**src/rtl/hamming_encode_arbiter_if.sv**
```systemverilog
// hamming_encode_arbiter_if: the byte request bus and the codeword channel.
// With HAMMING_SECDED_EN defined, CW_W defaults to 8 so the parity bit fits.
interface hamming_encode_arbiter_if #(
  parameter int NUM_REQ = 4,
  parameter int SRC_W   = 2,
`ifdef HAMMING_SECDED_EN
  parameter int CW_W    = 8
`else
  parameter int CW_W    = 7
`endif
);
  logic [NUM_REQ-1:0]   req_valid;
  logic [8*NUM_REQ-1:0] req_data;
  logic [NUM_REQ-1:0]   req_ready;
  logic                 cw_valid;
  logic                 cw_ready;
  logic [CW_W-1:0]      cw_data;
  logic [SRC_W-1:0]     cw_src;
  logic                 cw_last;

  modport master (
    output req_valid, req_data, cw_ready,
    input  req_ready, cw_valid, cw_data, cw_src, cw_last
  );

  modport slave (
    input  req_valid, req_data, cw_ready,
    output req_ready, cw_valid, cw_data, cw_src, cw_last
  );
endinterface

```
**src/rtl/hamming_encode_arbiter.sv**
```systemverilog
// hamming_encode_arbiter: round-robin share of one Hamming(7,4) encoder.
// Define HAMMING_SECDED_EN for an 8-bit codeword with overall even parity.
module hamming_encode_arbiter #(
  parameter int NUM_REQ = 4,
  parameter int SRC_W   = 2
) (
  input  logic clk,
  input  logic reset_n,
  hamming_encode_arbiter_if.slave bus,
  output logic busy
);
`ifdef HAMMING_SECDED_EN
  localparam int CW_W = 8;
`else
  localparam int CW_W = 7;
`endif

  typedef enum logic {IDLE, HIGH} state_t;

  state_t           state_q, state_d;
  logic [SRC_W-1:0] rr_q, rr_d;
  logic [3:0]       hi_q, hi_d;
  logic             vld_q, vld_d;
  logic [CW_W-1:0]  cw_q, cw_d;
  logic [SRC_W-1:0] src_q, src_d;
  logic             last_q, last_d;

  logic             load_ok;
  logic             gnt_vld;
  logic [SRC_W-1:0] gnt_idx;
  logic [SRC_W-1:0] scan;
  logic [7:0]       bytes [NUM_REQ];

  function automatic logic [CW_W-1:0] encode(input logic [3:0] d);
    logic [6:0] c;
    c = {d[3] ^ d[2] ^ d[0],
         d[3] ^ d[1] ^ d[0],
         d[3],
         d[2] ^ d[1] ^ d[0],
         d[2], d[1], d[0]};
`ifdef HAMMING_SECDED_EN
    return {^c, c};
`else
    return c;
`endif
  endfunction

  for (genvar g = 0; g < NUM_REQ; g++) begin : g_byte
    assign bytes[g] = bus.req_data[8*g +: 8];
  end

  assign load_ok = !vld_q || bus.cw_ready;

  // first valid requester at or after rr_q, wrapping
  always_comb begin
    gnt_vld = 1'b0;
    gnt_idx = '0;
    scan    = '0;
    for (int k = 0; k < NUM_REQ; k++) begin
      scan = SRC_W'((32'(rr_q) + 32'(k)) % 32'(NUM_REQ));
      if (!gnt_vld && bus.req_valid[scan]) begin
        gnt_vld = 1'b1;
        gnt_idx = scan;
      end
    end
  end

  // next state, output slot loads and the accept strobe
  always_comb begin
    state_d       = state_q;
    rr_d          = rr_q;
    hi_d          = hi_q;
    vld_d         = vld_q;
    cw_d          = cw_q;
    src_d         = src_q;
    last_d        = last_q;
    bus.req_ready = '0;
    case (state_q)
      IDLE: begin
        if (gnt_vld && load_ok) begin
          bus.req_ready[gnt_idx] = 1'b1;
          hi_d    = bytes[gnt_idx][7:4];
          cw_d    = encode(bytes[gnt_idx][3:0]);
          src_d   = gnt_idx;
          last_d  = 1'b0;
          vld_d   = 1'b1;
          rr_d    = (gnt_idx == SRC_W'(NUM_REQ - 1)) ?
                    '0 : gnt_idx + 1'b1;
          state_d = HIGH;
        end else if (bus.cw_ready) begin
          vld_d = 1'b0;
        end
      end
      HIGH: begin
        if (load_ok) begin
          cw_d    = encode(hi_q);
          last_d  = 1'b1;
          vld_d   = 1'b1;
          state_d = IDLE;
        end
      end
      default: state_d = IDLE;
    endcase
  end

  // state, pointer, latched nibble and the output register
  always_ff @(posedge clk or negedge reset_n) begin
    if (!reset_n) begin
      state_q <= IDLE;
      rr_q    <= '0;
      hi_q    <= '0;
      vld_q   <= 1'b0;
      cw_q    <= '0;
      src_q   <= '0;
      last_q  <= 1'b0;
    end else begin
      state_q <= state_d;
      rr_q    <= rr_d;
      hi_q    <= hi_d;
      vld_q   <= vld_d;
      cw_q    <= cw_d;
      src_q   <= src_d;
      last_q  <= last_d;
    end
  end

  assign bus.cw_valid = vld_q;
  assign bus.cw_data  = cw_q;
  assign bus.cw_src   = src_q;
  assign bus.cw_last  = last_q;
  assign busy         = (state_q != IDLE) || vld_q;
endmodule

```
**src/flat_wrapper.sv**
```systemverilog
// flat-port wrapper written by rule: the top's interface ports become plain ports
module hamming_encode_arbiter_flat 
#(
  parameter int NUM_REQ = 4,
  parameter int SRC_W   = 2
)
  (clk, reset_n, busy, bus_req_valid, bus_req_data, bus_cw_ready, bus_req_ready, bus_cw_valid, bus_cw_data, bus_cw_src, bus_cw_last);
  hamming_encode_arbiter_if #(.NUM_REQ(NUM_REQ), .SRC_W(SRC_W)) bus_i ();
  input  logic clk;
  input  logic reset_n;
  output logic busy;
  input wire logic [$bits(bus_i.req_valid)-1:0] bus_req_valid;
  input wire logic [$bits(bus_i.req_data)-1:0] bus_req_data;
  input wire logic [$bits(bus_i.cw_ready)-1:0] bus_cw_ready;
  output wire logic [$bits(bus_i.req_ready)-1:0] bus_req_ready;
  output wire logic [$bits(bus_i.cw_valid)-1:0] bus_cw_valid;
  output wire logic [$bits(bus_i.cw_data)-1:0] bus_cw_data;
  output wire logic [$bits(bus_i.cw_src)-1:0] bus_cw_src;
  output wire logic [$bits(bus_i.cw_last)-1:0] bus_cw_last;
  assign bus_i.req_valid = bus_req_valid;
  assign bus_i.req_data = bus_req_data;
  assign bus_i.cw_ready = bus_cw_ready;
  assign bus_req_ready = bus_i.req_ready;
  assign bus_cw_valid = bus_i.cw_valid;
  assign bus_cw_data = bus_i.cw_data;
  assign bus_cw_src = bus_i.cw_src;
  assign bus_cw_last = bus_i.cw_last;
  hamming_encode_arbiter #(.NUM_REQ(NUM_REQ), .SRC_W(SRC_W)) u_core (.clk(clk), .reset_n(reset_n), .bus(bus_i), .busy(busy));
endmodule
```
**config.mk**
```make
export PLATFORM = asap7
export DESIGN_NAME = hamming_encode_arbiter_flat
export DESIGN_NICKNAME = d
export VERILOG_FILES = /design/src/rtl/hamming_encode_arbiter_if.sv /design/src/rtl/hamming_encode_arbiter.sv /design/src/flat_wrapper.sv
export SDC_FILE = /design/constraint.sdc
export NUM_CORES = 1
export LEC_CHECK = 0
export BUFFER_PORTS_ARGS = -buffer_cell BUFx2_ASAP7_75t_R
export CORE_MARGIN = 1
export CORE_UTILIZATION = 40
export CORNER = BC
export CTS_BUF_LIST = BUFx4_ASAP7_75t_R BUFx8_ASAP7_75t_R BUFx16f_ASAP7_75t_R
export DETAILED_ROUTE_END_ITERATION = 7
export PLACE_DENSITY = 0.66
export SYNTH_ARGS = -nofsm -noshare
export SYNTH_HDL_FRONTEND = slang
export SYNTH_SLANG_ARGS = --single-unit
```
**constraint.sdc**
```tcl
# times in ps, capacitances in fF
create_clock -name clk -period 580 [get_ports clk]
set_input_delay 116 -clock clk [delete_from_list [all_inputs] [get_ports clk]]
set_output_delay 116 -clock clk [all_outputs]
set_load 5 [all_outputs]
```
==> impl_metrics.json, run 1 <==
{
  "path_class": "in -> out",
  "syn_avg_cell_area_sq_um": 0.129,
  "fin_crit_sh": 0.678,
  "synth_warnings": 1,
  "htree_levels": 1,
  "wl_per_cell_microns": 1.61,
  "dp.cells": 277,
  "yosys.area.top_type_share": 0.327,
  "coreArea_sq_um": 50.4,
  "setup_viol": 0,
  "maxCapViolCount": 0,
  "path_clk_slew_ps": 15,
  "p_leak_nw": 14.1,
  "cp-end-kind": "output pin",
  "ys.flop_type": "DFFASRHQNx1",
  "synth_area_sq_um": 20.8,
  "m2_length_microns": 161,
  "dieArea_sq_um": 85.0,
  "initial_core_util": 0.414,
  "synthMostInstantiatedCell": "INVx1",
  "max-clock-path-buffers": 2,
  "status": "completed",
  "num_rows": 26,
  "viasPerCell": 6.10,
  "fill_cells": 296,
  "seq_area_sq_um": 6.82,
  "die_w_microns": 9.22,
  "ctsResizeCount": 0,
  "cts_sinks": 18,
  "fin_cells": 281,
  "grt_overflow": 0,
  "cp_max_fo": 11,
  "grt_first_pass_wirelength_microns": 736,
  "dr_wl_m4_microns": 53,
  "synth_common_cells": "INVx1, AO21x1, DFFASRHQNx1, AND3x1, AND2x2",
  "fin_nets": 269,
  "slew_violations": 0,
  "io_pins": 55,
  "vdd_drop_max_mv": 2.24,
  "hpwl_microns": 374,
  "hold_path_class": "reg -> reg",
  "wl_m3_microns": 212,
  "finalWeightedCongestion": 0.517,
  "cts_buffers": 3,
  "hold_viol": 0,
  "vias": 1713,
  "drt_pass1_iterations": 4,
  "fin_crit_ps": 393,
  "rsz0062_at_grt": "false",
  "drt-initial-drc-count": 43,
  "die_height_microns": 9.22,
  "max-slew-margin-rel": 0.653,
  "cts_hold_buf": 0,
  "cts_setup_buffers": 0,
  "cts_tree": "done",
  "ys_seq_elements": 18,
  "grt_max_degree": 19,
  "worstPathArrival_ps": 277,
  "fmax_mhz": 2540,
  "port_buffers": 54,
  "grt_usage": 0.0662,
  "setup_tns_ps": 0,
  "powerDensity_nw_per_um2": 13200,
  "ant_nets": 0,
  "drive_gt1_frac": 0.415,
  "area_delta_synth_final_pct": 28.7,
  "multi_input_area_sq_um": 12.2,
  "critPathLaunchType": "input pin",
  "root_buffer": "BUFx4",
  "synth_area_leaders": "DFFASRHQNx1, AO21x1, AND3x1",
  "yosysTopAreaCell": "DFFASRHQNx1",
  "diodes": 0,
  "reg2reg_slack_ps": 294,
  "drt_wl_total_microns": 452,
  "drc": 0,
  "required_ps": 464,
  "top_layer_used": "M5",
  "async_flop_share": 1.00,
  "clock_latency_ps": 39,
  "grt_pass1_vias": 1649,
  "tightest_slew_ps": 111,
  "fin_skew_ps": 1.99,
  "ys_types": 36,
  "synth_seq_area_share": 0.327,
  "netlist_instances": 162
}
-- per-stage QoR --
step	power, W	hold WS [ps]	utilization	area [sq um]	setup slack, ps
global route	0.000368	40.3	0.532	26.8	182
global placement	0.000321	38.3	0.523	26.4	191
finish	0.000355	38.5	0.532	26.8	187
floorplan	0.000291	37.2	-	21.6	231
detailed placement	0.000322	38.6	0.523	26.4	188
CTS	0.000357	38.8	0.532	26.8	188
-- cell usage in the layout (no fill, tap or decap), types with 2 or more instances in the layout --
cell type	synthesis	layout
INVx1	23	23
XNOR2x1	3	3
AOI21x1	2	2
OA21x2	3	3
NAND2x1	5	5
OR4x1	4	4
BUFx2	5	54
AO221x1	2	2
OR3x1	7	7
BUFx4	0	3
OAI22x1	6	6
AND3x1	17	17
NOR2x1	5	5
OAI21x1	3	3
XNOR2x2	5	5
XOR2x2	3	3
AO21x1	18	18
OR2x2	4	4
OA211x2	2	2
AO222x2	2	2
TIEHIx1	1	18
AND2x2	9	9
DFFASRHQNx1	18	18
-- final cells by class --
cell class | count | share of cell area
Multi-Input combinational cell | 111 | 0.456
Sequential cell | 18 | 0.254
Timing Repair Buffer | 54 | 0.147
Tap cell | 52 | 0.0565
Inverter | 24 | 0.0397
Tie cell | 18 | 0.0293
Clock buffer | 4 | 0.0179
-- worst paths after layout --
| kind | to | cells after the start | start |
|---|---|---|---|
| worst min register to register | u_core.bus.cw_last | 1 | u_core.bus.cw_last |
| max in group asynchronous | u_core.rr_q[0] | 1 | reset_n |
| min in group asynchronous | u_core.bus.cw_data[5] | 1 | reset_n |
| worst min-delay path | u_core.bus.cw_last | 1 | u_core.bus.cw_last |
| worst max-delay path | bus_req_ready[3] | 5 | bus_req_valid[0] |
| worst max register to register | u_core.bus.cw_data[5] | 8 | u_core.rr_q[1] |
-- power by group --
part	switching [W]	total (W)	internal [W]	leakage (nW)
Combinational	0.000105	0.000221	0.000116	11.6
Clock	0.0000155	0.0000357	0.0000201	0.381
Sequential	0.0000246	0.0000984	0.0000738	2.11
-- registers in the layout (all words and copies together), names as in the netlist --
signal,flops
u_core.bus.cw_data,7
u_core.bus.cw_valid,1
u_core.bus.cw_last,1
u_core.hi_q,4
u_core.bus.cw_src,2
u_core.state_q,1
u_core.rr_q,2
-- kinds of logic (layout without fill, tap and decap cells) --
kind of cell    after synthesis  after routing  synth area share
compound gates               46             46             0.265
simple gates                 54             54             0.235
flops                        18             18             0.327
buf+inv                      32             82            0.0839
xor+xnor                     11             11            0.0867
other cells                   1             18           0.00210
-- routing by layer --
layer  global-route usage  up-vias
M7                      0        -
M6                      0        0
M5                 0.0283        0
M4                 0.0352       28
M3                  0.128      109
M2                  0.133      901
M1                      -      675
-- worst max-delay path, cell delays in order --
cell and delay [ps]:
BUFx2 15, OR4x1 54, AND3x1 40, AND3x1 25, BUFx2 22
Note: power is estimated with default switching activity, not from simulation.
==> run 2, diff against run 1 <==
Clock period 580 ps to 384 ps, I/O delays scaled along.
==> run 2 against run 1 <==
Wire length is 0.22% lower. Clock skew fell by 0.48 ps. Sequential share of layout area grew 0.083 points. Die area unchanged. Core utilization shrank 0.17 points. Highest routed layer unchanged. Sequential power grew 51%. Global-route usage up 0.058 points. First-iteration DRC count is 51% lower. Critical path depth unchanged. Combinational power up 51%. Critical path type is now reg -> out.
==> impl_metrics.json, run 2 (synthesized netlist as in run 1, its figures left out) <==
{
  "status": "completed",
  "cp_max_fo": 15,
  "grt_overflow": 0,
  "drt_wl_total_microns": 451,
  "finalWeightedCongestion": 0.528,
  "port_buffers": 54,
  "drive_gt1_frac": 0.415,
  "die_height_microns": 9.22,
  "max-slew-margin-rel": 0.657,
  "slew_violations": 0,
  "die_w_microns": 9.22,
  "m2_length_microns": 173,
  "seq_area_sq_um": 6.82,
  "drt-initial-drc-count": 21,
  "grt_max_degree": 19,
  "critPathLaunchType": "register",
  "cp-end-kind": "output pin",
  "cts_tree": "done",
  "grt_usage": 0.0668,
  "path_class": "reg -> out",
  "reg2reg_from": "u_core.rr_q[1]",
  "hold_path_class": "reg -> reg",
  "grt_pass1_vias": 1647,
  "setup_viol": 0,
  "top_layer_used": "M5",
  "clock_latency_ps": 38,
  "tightest_slew_ps": 110,
  "vdd_drop_max_mv": 3.29,
  "hold_viol": 0,
  "layout_common_cells": "BUFx2, INVx1, AO21x1, DFFASRHQNx1, TIEHIx1",
  "area_delta_synth_final_pct": 28.3,
  "coreArea_sq_um": 50.4,
  "drc": 0,
  "ctsResizeCount": 0,
  "num_rows": 26,
  "crit_end": "bus_req_ready[3]",
  "io_pins": 55,
  "path_clk_slew_ps": 15,
  "fill_cells": 277,
  "ant_nets": 0,
  "cts_setup_buffers": 0,
  "hpwl_microns": 371,
  "initial_core_util": 0.414,
  "diodes": 0,
  "whs_ps": 38.4,
  "power_w": 0.000523,
  "reg2reg_slack_ps": 98,
  "worstPathArrival_ps": 245,
  "cts_hold_buf": 0,
  "wl_m3_microns": 205,
  "maxCapViolCount": 0,
  "final_common_cell": "BUFx2",
  "fin_skew_ps": 1.51,
  "dieArea_sq_um": 85.0,
  "reg2reg_depth": 8,
  "cts_sinks": 18,
  "fmax_mhz": 3110,
  "multi_input_area_sq_um": 12.2,
  "p_leak_nw": 14.1,
  "fin_crit_sh": 0.838,
  "setup_tns_ps": 0,
  "dr_wl_m4_microns": 52,
  "fin_crit_ps": 322,
  "htree_levels": 1,
  "rsz0062_at_grt": "false",
  "required_ps": 307,
  "wl_per_cell_microns": 1.60,
  "grt_first_pass_wirelength_microns": 737,
  "powerDensity_nw_per_um2": 19500,
  "final_core_util": 0.531,
  "rr_endpoint": "u_core.bus.cw_data[5]",
  "largest_reg_flops": 7,
  "cts_buffers": 3,
  "vias": 1708,
  "viasPerCell": 6.08,
  "max-clock-path-buffers": 2,
  "root_buffer": "BUFx4",
  "drt_pass1_iterations": 4,
  "fin_nets": 270,
  "startpoint": "u_core.rr_q[1]"
}
## run 2: how the worst min path moves through the flow
stage | start | end | slack [ps] | cells past startpoint
2_1_floorplan | u_core.bus.cw_last | u_core.bus.cw_last | 37 | 1
3_3_place_gp | u_core.bus.cw_last | u_core.bus.cw_last | 38 | 1
3_5_place_dp | u_core.bus.cw_last | u_core.bus.cw_last | 39 | 1
4_1_cts | u_core.bus.cw_last | u_core.bus.cw_last | 39 | 1
5_1_grt | u_core.bus.cw_last | u_core.bus.cw_last | 40 | 1
6_report | u_core.bus.cw_last | u_core.bus.cw_last | 38 | 1
## run 2: worst max-delay path: stages (launching register included)
cell	delay (ps)
DFFASRHQNx1	56
AND2x2	24
AO21x1	18
AOI221x1	49
AND3x1	35
BUFx2	23
## run 2: layout make-up
class                   count  share of cell area
multi-input cells         111               0.457
repair buffers             55               0.150
clock buffers               3              0.0114
tie cells                  18              0.0294
flip-flops and latches     18               0.255
inverters                  24              0.0398
well taps                  52              0.0567
## run 2: layer usage
metal	up-vias	global-route usage
M6	0	0
M2	892	0.139
M7	-	0
M5	0	0.0199
M3	114	0.128
M1	677	-
M4	25	0.0399
## run 2: power by group
part,switching [W],leakage [nW],total (W),internal (W)
sequential,0.0000375,2.11,0.000149,0.000112
combinational,0.000158,11.7,0.000333,0.000176
clock,0.0000213,0.228,0.0000401,0.0000188
## run 2: stage by stage
step	area, sq um	worst slack (ps)	cells
floorplan	21.6	113	179
global placement	26.4	67.7	278
detailed placement	26.4	65.2	278
CTS	26.8	62.7	281
global route	26.8	54.5	281
finish	26.8	62.2	281
==> run 3, diff against run 2 <==
Settings changed: ABC_AREA set to 1, PLACE_DENSITY 0.66 to not set.
Clock period 384 ps to 340 ps, I/O delays scaled along.
==> run 3 against run 2 <==
Register-to-register slack got worse by 85 ps. Non-clock buffer count increased by 28. Sequential share of layout area decreased by 7.5 points. Core utilization increased by 0.68 points. Global-route usage increased by 0.26 points. Clock-buffer cell count increased by 1. Flip-flop and latch count unchanged. Clock skew increased by 0.54 ps. Largest cell class unchanged.
==> impl_metrics.json, run 3 <==
{
  "status": "completed",
  "yosysTopAreaCell": "DFFASRHQNx1",
  "synth_comb_area_leader": "compound AO/OA/AOI/OAI gates",
  "drive_gt1_frac": 0.395,
  "whs_ps": 34.4,
  "fmax_mhz": 2950,
  "max-clock-path-buffers": 2,
  "clock_latency_ps": 39,
  "path_clk_slew_ps": 16,
  "synth-compound-area-share": 0.308,
  "wl_per_cell_microns": 1.50,
  "finalWeightedCongestion": 0.534,
  "synth-simple-area-share": 0.306,
  "cp-end-kind": "output pin",
  "netlist_instances": 243,
  "max-slew-margin-rel": 0.804,
  "rsz0062_at_grt": "true",
  "grt_usage": 0.0693,
  "tightest_slew_ps": 62.8,
  "initial_core_util": 0.410,
  "slew_violations": 0,
  "layout_common_cells": "BUFx2, INVx1, BUFx3, NOR2x1, OAI21x1",
  "area_delta_synth_final_pct": 31.2,
  "synth_xor_area_frac": 0.0510,
  "setup_viol": 0,
  "path_class": "reg -> out",
  "critPathLaunchType": "register",
  "hold_viol": 0,
  "cts_tree": "done",
  "async_flop_share": 1.00,
  "drt_pass1_iterations": 3,
  "syn_avg_cell_area_sq_um": 0.119,
  "fin_crit_ps": 339,
  "synth_area_leaders": "DFFASRHQNx1, OAI21x1, NOR2x1",
  "final_common_cell": "BUFx2",
  "reg2reg_slack_ps": 13,
  "root_buffer": "BUFx4",
  "vias": 2344,
  "reg2reg_depth": 16,
  "dieArea_sq_um": 110,
  "required_ps": 272,
  "ys.flop_type": "DFFASRHQNx1",
  "ys_types": 34,
  "viasPerCell": 5.85,
  "die_height_microns": 10.5,
  "place_ws_ps": 15.2,
  "rr_endpoint": "u_core.bus.cw_data[5]",
  "diodes": 0,
  "worstPathArrival_ps": 271,
  "cts_sinks": 18,
  "setup_slack_ps": 1.22,
  "grt_pass1_vias": 2297,
  "maxCapViolCount": 0,
  "cp_max_fo": 5,
  "ant_nets": 0,
  "largest_reg_flops": 7,
  "hpwl_microns": 495,
  "synth_warnings": 1,
  "synth_common_cells": "INVx1, NOR2x1, NAND2x1, OAI21x1, AO21x1",
  "hold_path_class": "in -> async",
  "grt_max_degree": 19,
  "cts_buffers": 3,
  "num_rows": 31,
  "drt-initial-drc-count": 9,
  "drt_wl_total_microns": 600,
  "port_buffers": 54,
  "reg2reg_from": "u_core.rr_q[0]",
  "io_pins": 55,
  "synthMostInstantiatedCell": "INVx1",
  "htree_levels": 1,
  "grt_first_pass_wirelength_microns": 1010,
  "synth_area_sq_um": 28.9,
  "grt_overflow": 0,
  "fin_nets": 379,
  "coreArea_sq_um": 70.5,
  "fin_skew_ps": 2.05,
  "die_w_microns": 10.5,
  "synthAdderAreaFrac": 0,
  "yosys.area.top_type_share": 0.236,
  "synth_seq_area_share": 0.236,
  "drc": 0,
  "ys_seq_elements": 18,
  "fin_crit_sh": 0.996
}
-- run 3: cell count changes after synthesis, moves of 5 or more --
cell     previous run  this run
NAND3x1             0         5
OR3x1               7         2
OAI21x1             3        24
NOR2x1              5        30
NAND2x1             5        24
NOR2x2              0         5
OA21x2              3         9
AOI21x1             2        18
AND3x1             17         4
NAND2x2             0         5
INVx1              23        35
-- run 3: through the flow --
stage               std cells  cell area, sq um  TNS [ps]   util
CTS                       393              36.9         0  0.524
floorplan                 260              29.6         0      -
global route              401              37.9     -12.2  0.537
detailed placement        376              35.1         0  0.498
finish                    401              37.9         0  0.537
global placement          376              35.1         0  0.498
-- run 3: cell type report --
type / instances / area, sq um
tie: 18 / 0.787
multi-input combinational: 177 / 19.5
inverter: 39 / 1.85
fill: 426 / 32.6
timing repair buffer: 83 / 6.62
clock buffer: 4 / 0.481
sequential: 18 / 6.82
tap: 62 / 1.81
-- run 3: critical path, cell delays in order (launching register included) --
cell	delay [ps]
DFFASRHQNx1	55
BUFx6f	22
XOR2x1	24
OAI21x1	17
NAND2x2	17
NAND2x1	14
NAND2x2	14
NAND2x2	11
AND2x2	21
AND2x2	16
BUFx3	16
-- run 3: how the worst max path moves through the flow --
stage                      from                     to  cells past startpoint  slack (ps)
2_1_floorplan    u_core.rr_q[0]       bus_req_ready[2]                     12          29
3_3_place_gp   bus_req_valid[2]  u_core.bus.cw_data[5]                     17          18
3_5_place_dp   bus_req_valid[2]       bus_req_ready[0]                     11          15
4_1_cts          u_core.rr_q[0]       bus_req_ready[2]                     12         0.9
5_1_grt          u_core.rr_q[0]       bus_req_ready[0]                     12          -6
6_report         u_core.rr_q[0]       bus_req_ready[2]                     10           1
-- run 3: logic make-up (layout without fill, tap and decap cells) --
family,Yosys count,after routing
AO/OA/AOI/OAI,81,81
XOR/XNOR,9,9
buffers and inverters,47,126
flip-flops,18,18
other,1,18
AND/OR/NAND/NOR,87,87
-- run 3: routing by layer --
layer	wire [microns]	track usage
M2	238	0.157
M3	293	0.138
M4	35	0.0154
M5	32	0.0260
M6	0	0
M7	0	0
-- run 3: timing repair --
| item | CTS | global route |
|---|---|---|
| resized for setup | 6 | 10 |
| endpoints found under the hold margin | 0 | 0 |
| cloned | 1 | 0 |
| hold buffers | 0 | 0 |
| setup endpoints to repair | 4 | 4 |
| setup buffers | 12 | 8 |
| pin swaps | 1 | 9 |
Power of run 3 is left out: the tool's default activity adds up to more than one toggle a clock period on the data nets, which glitch-free logic cannot reach.
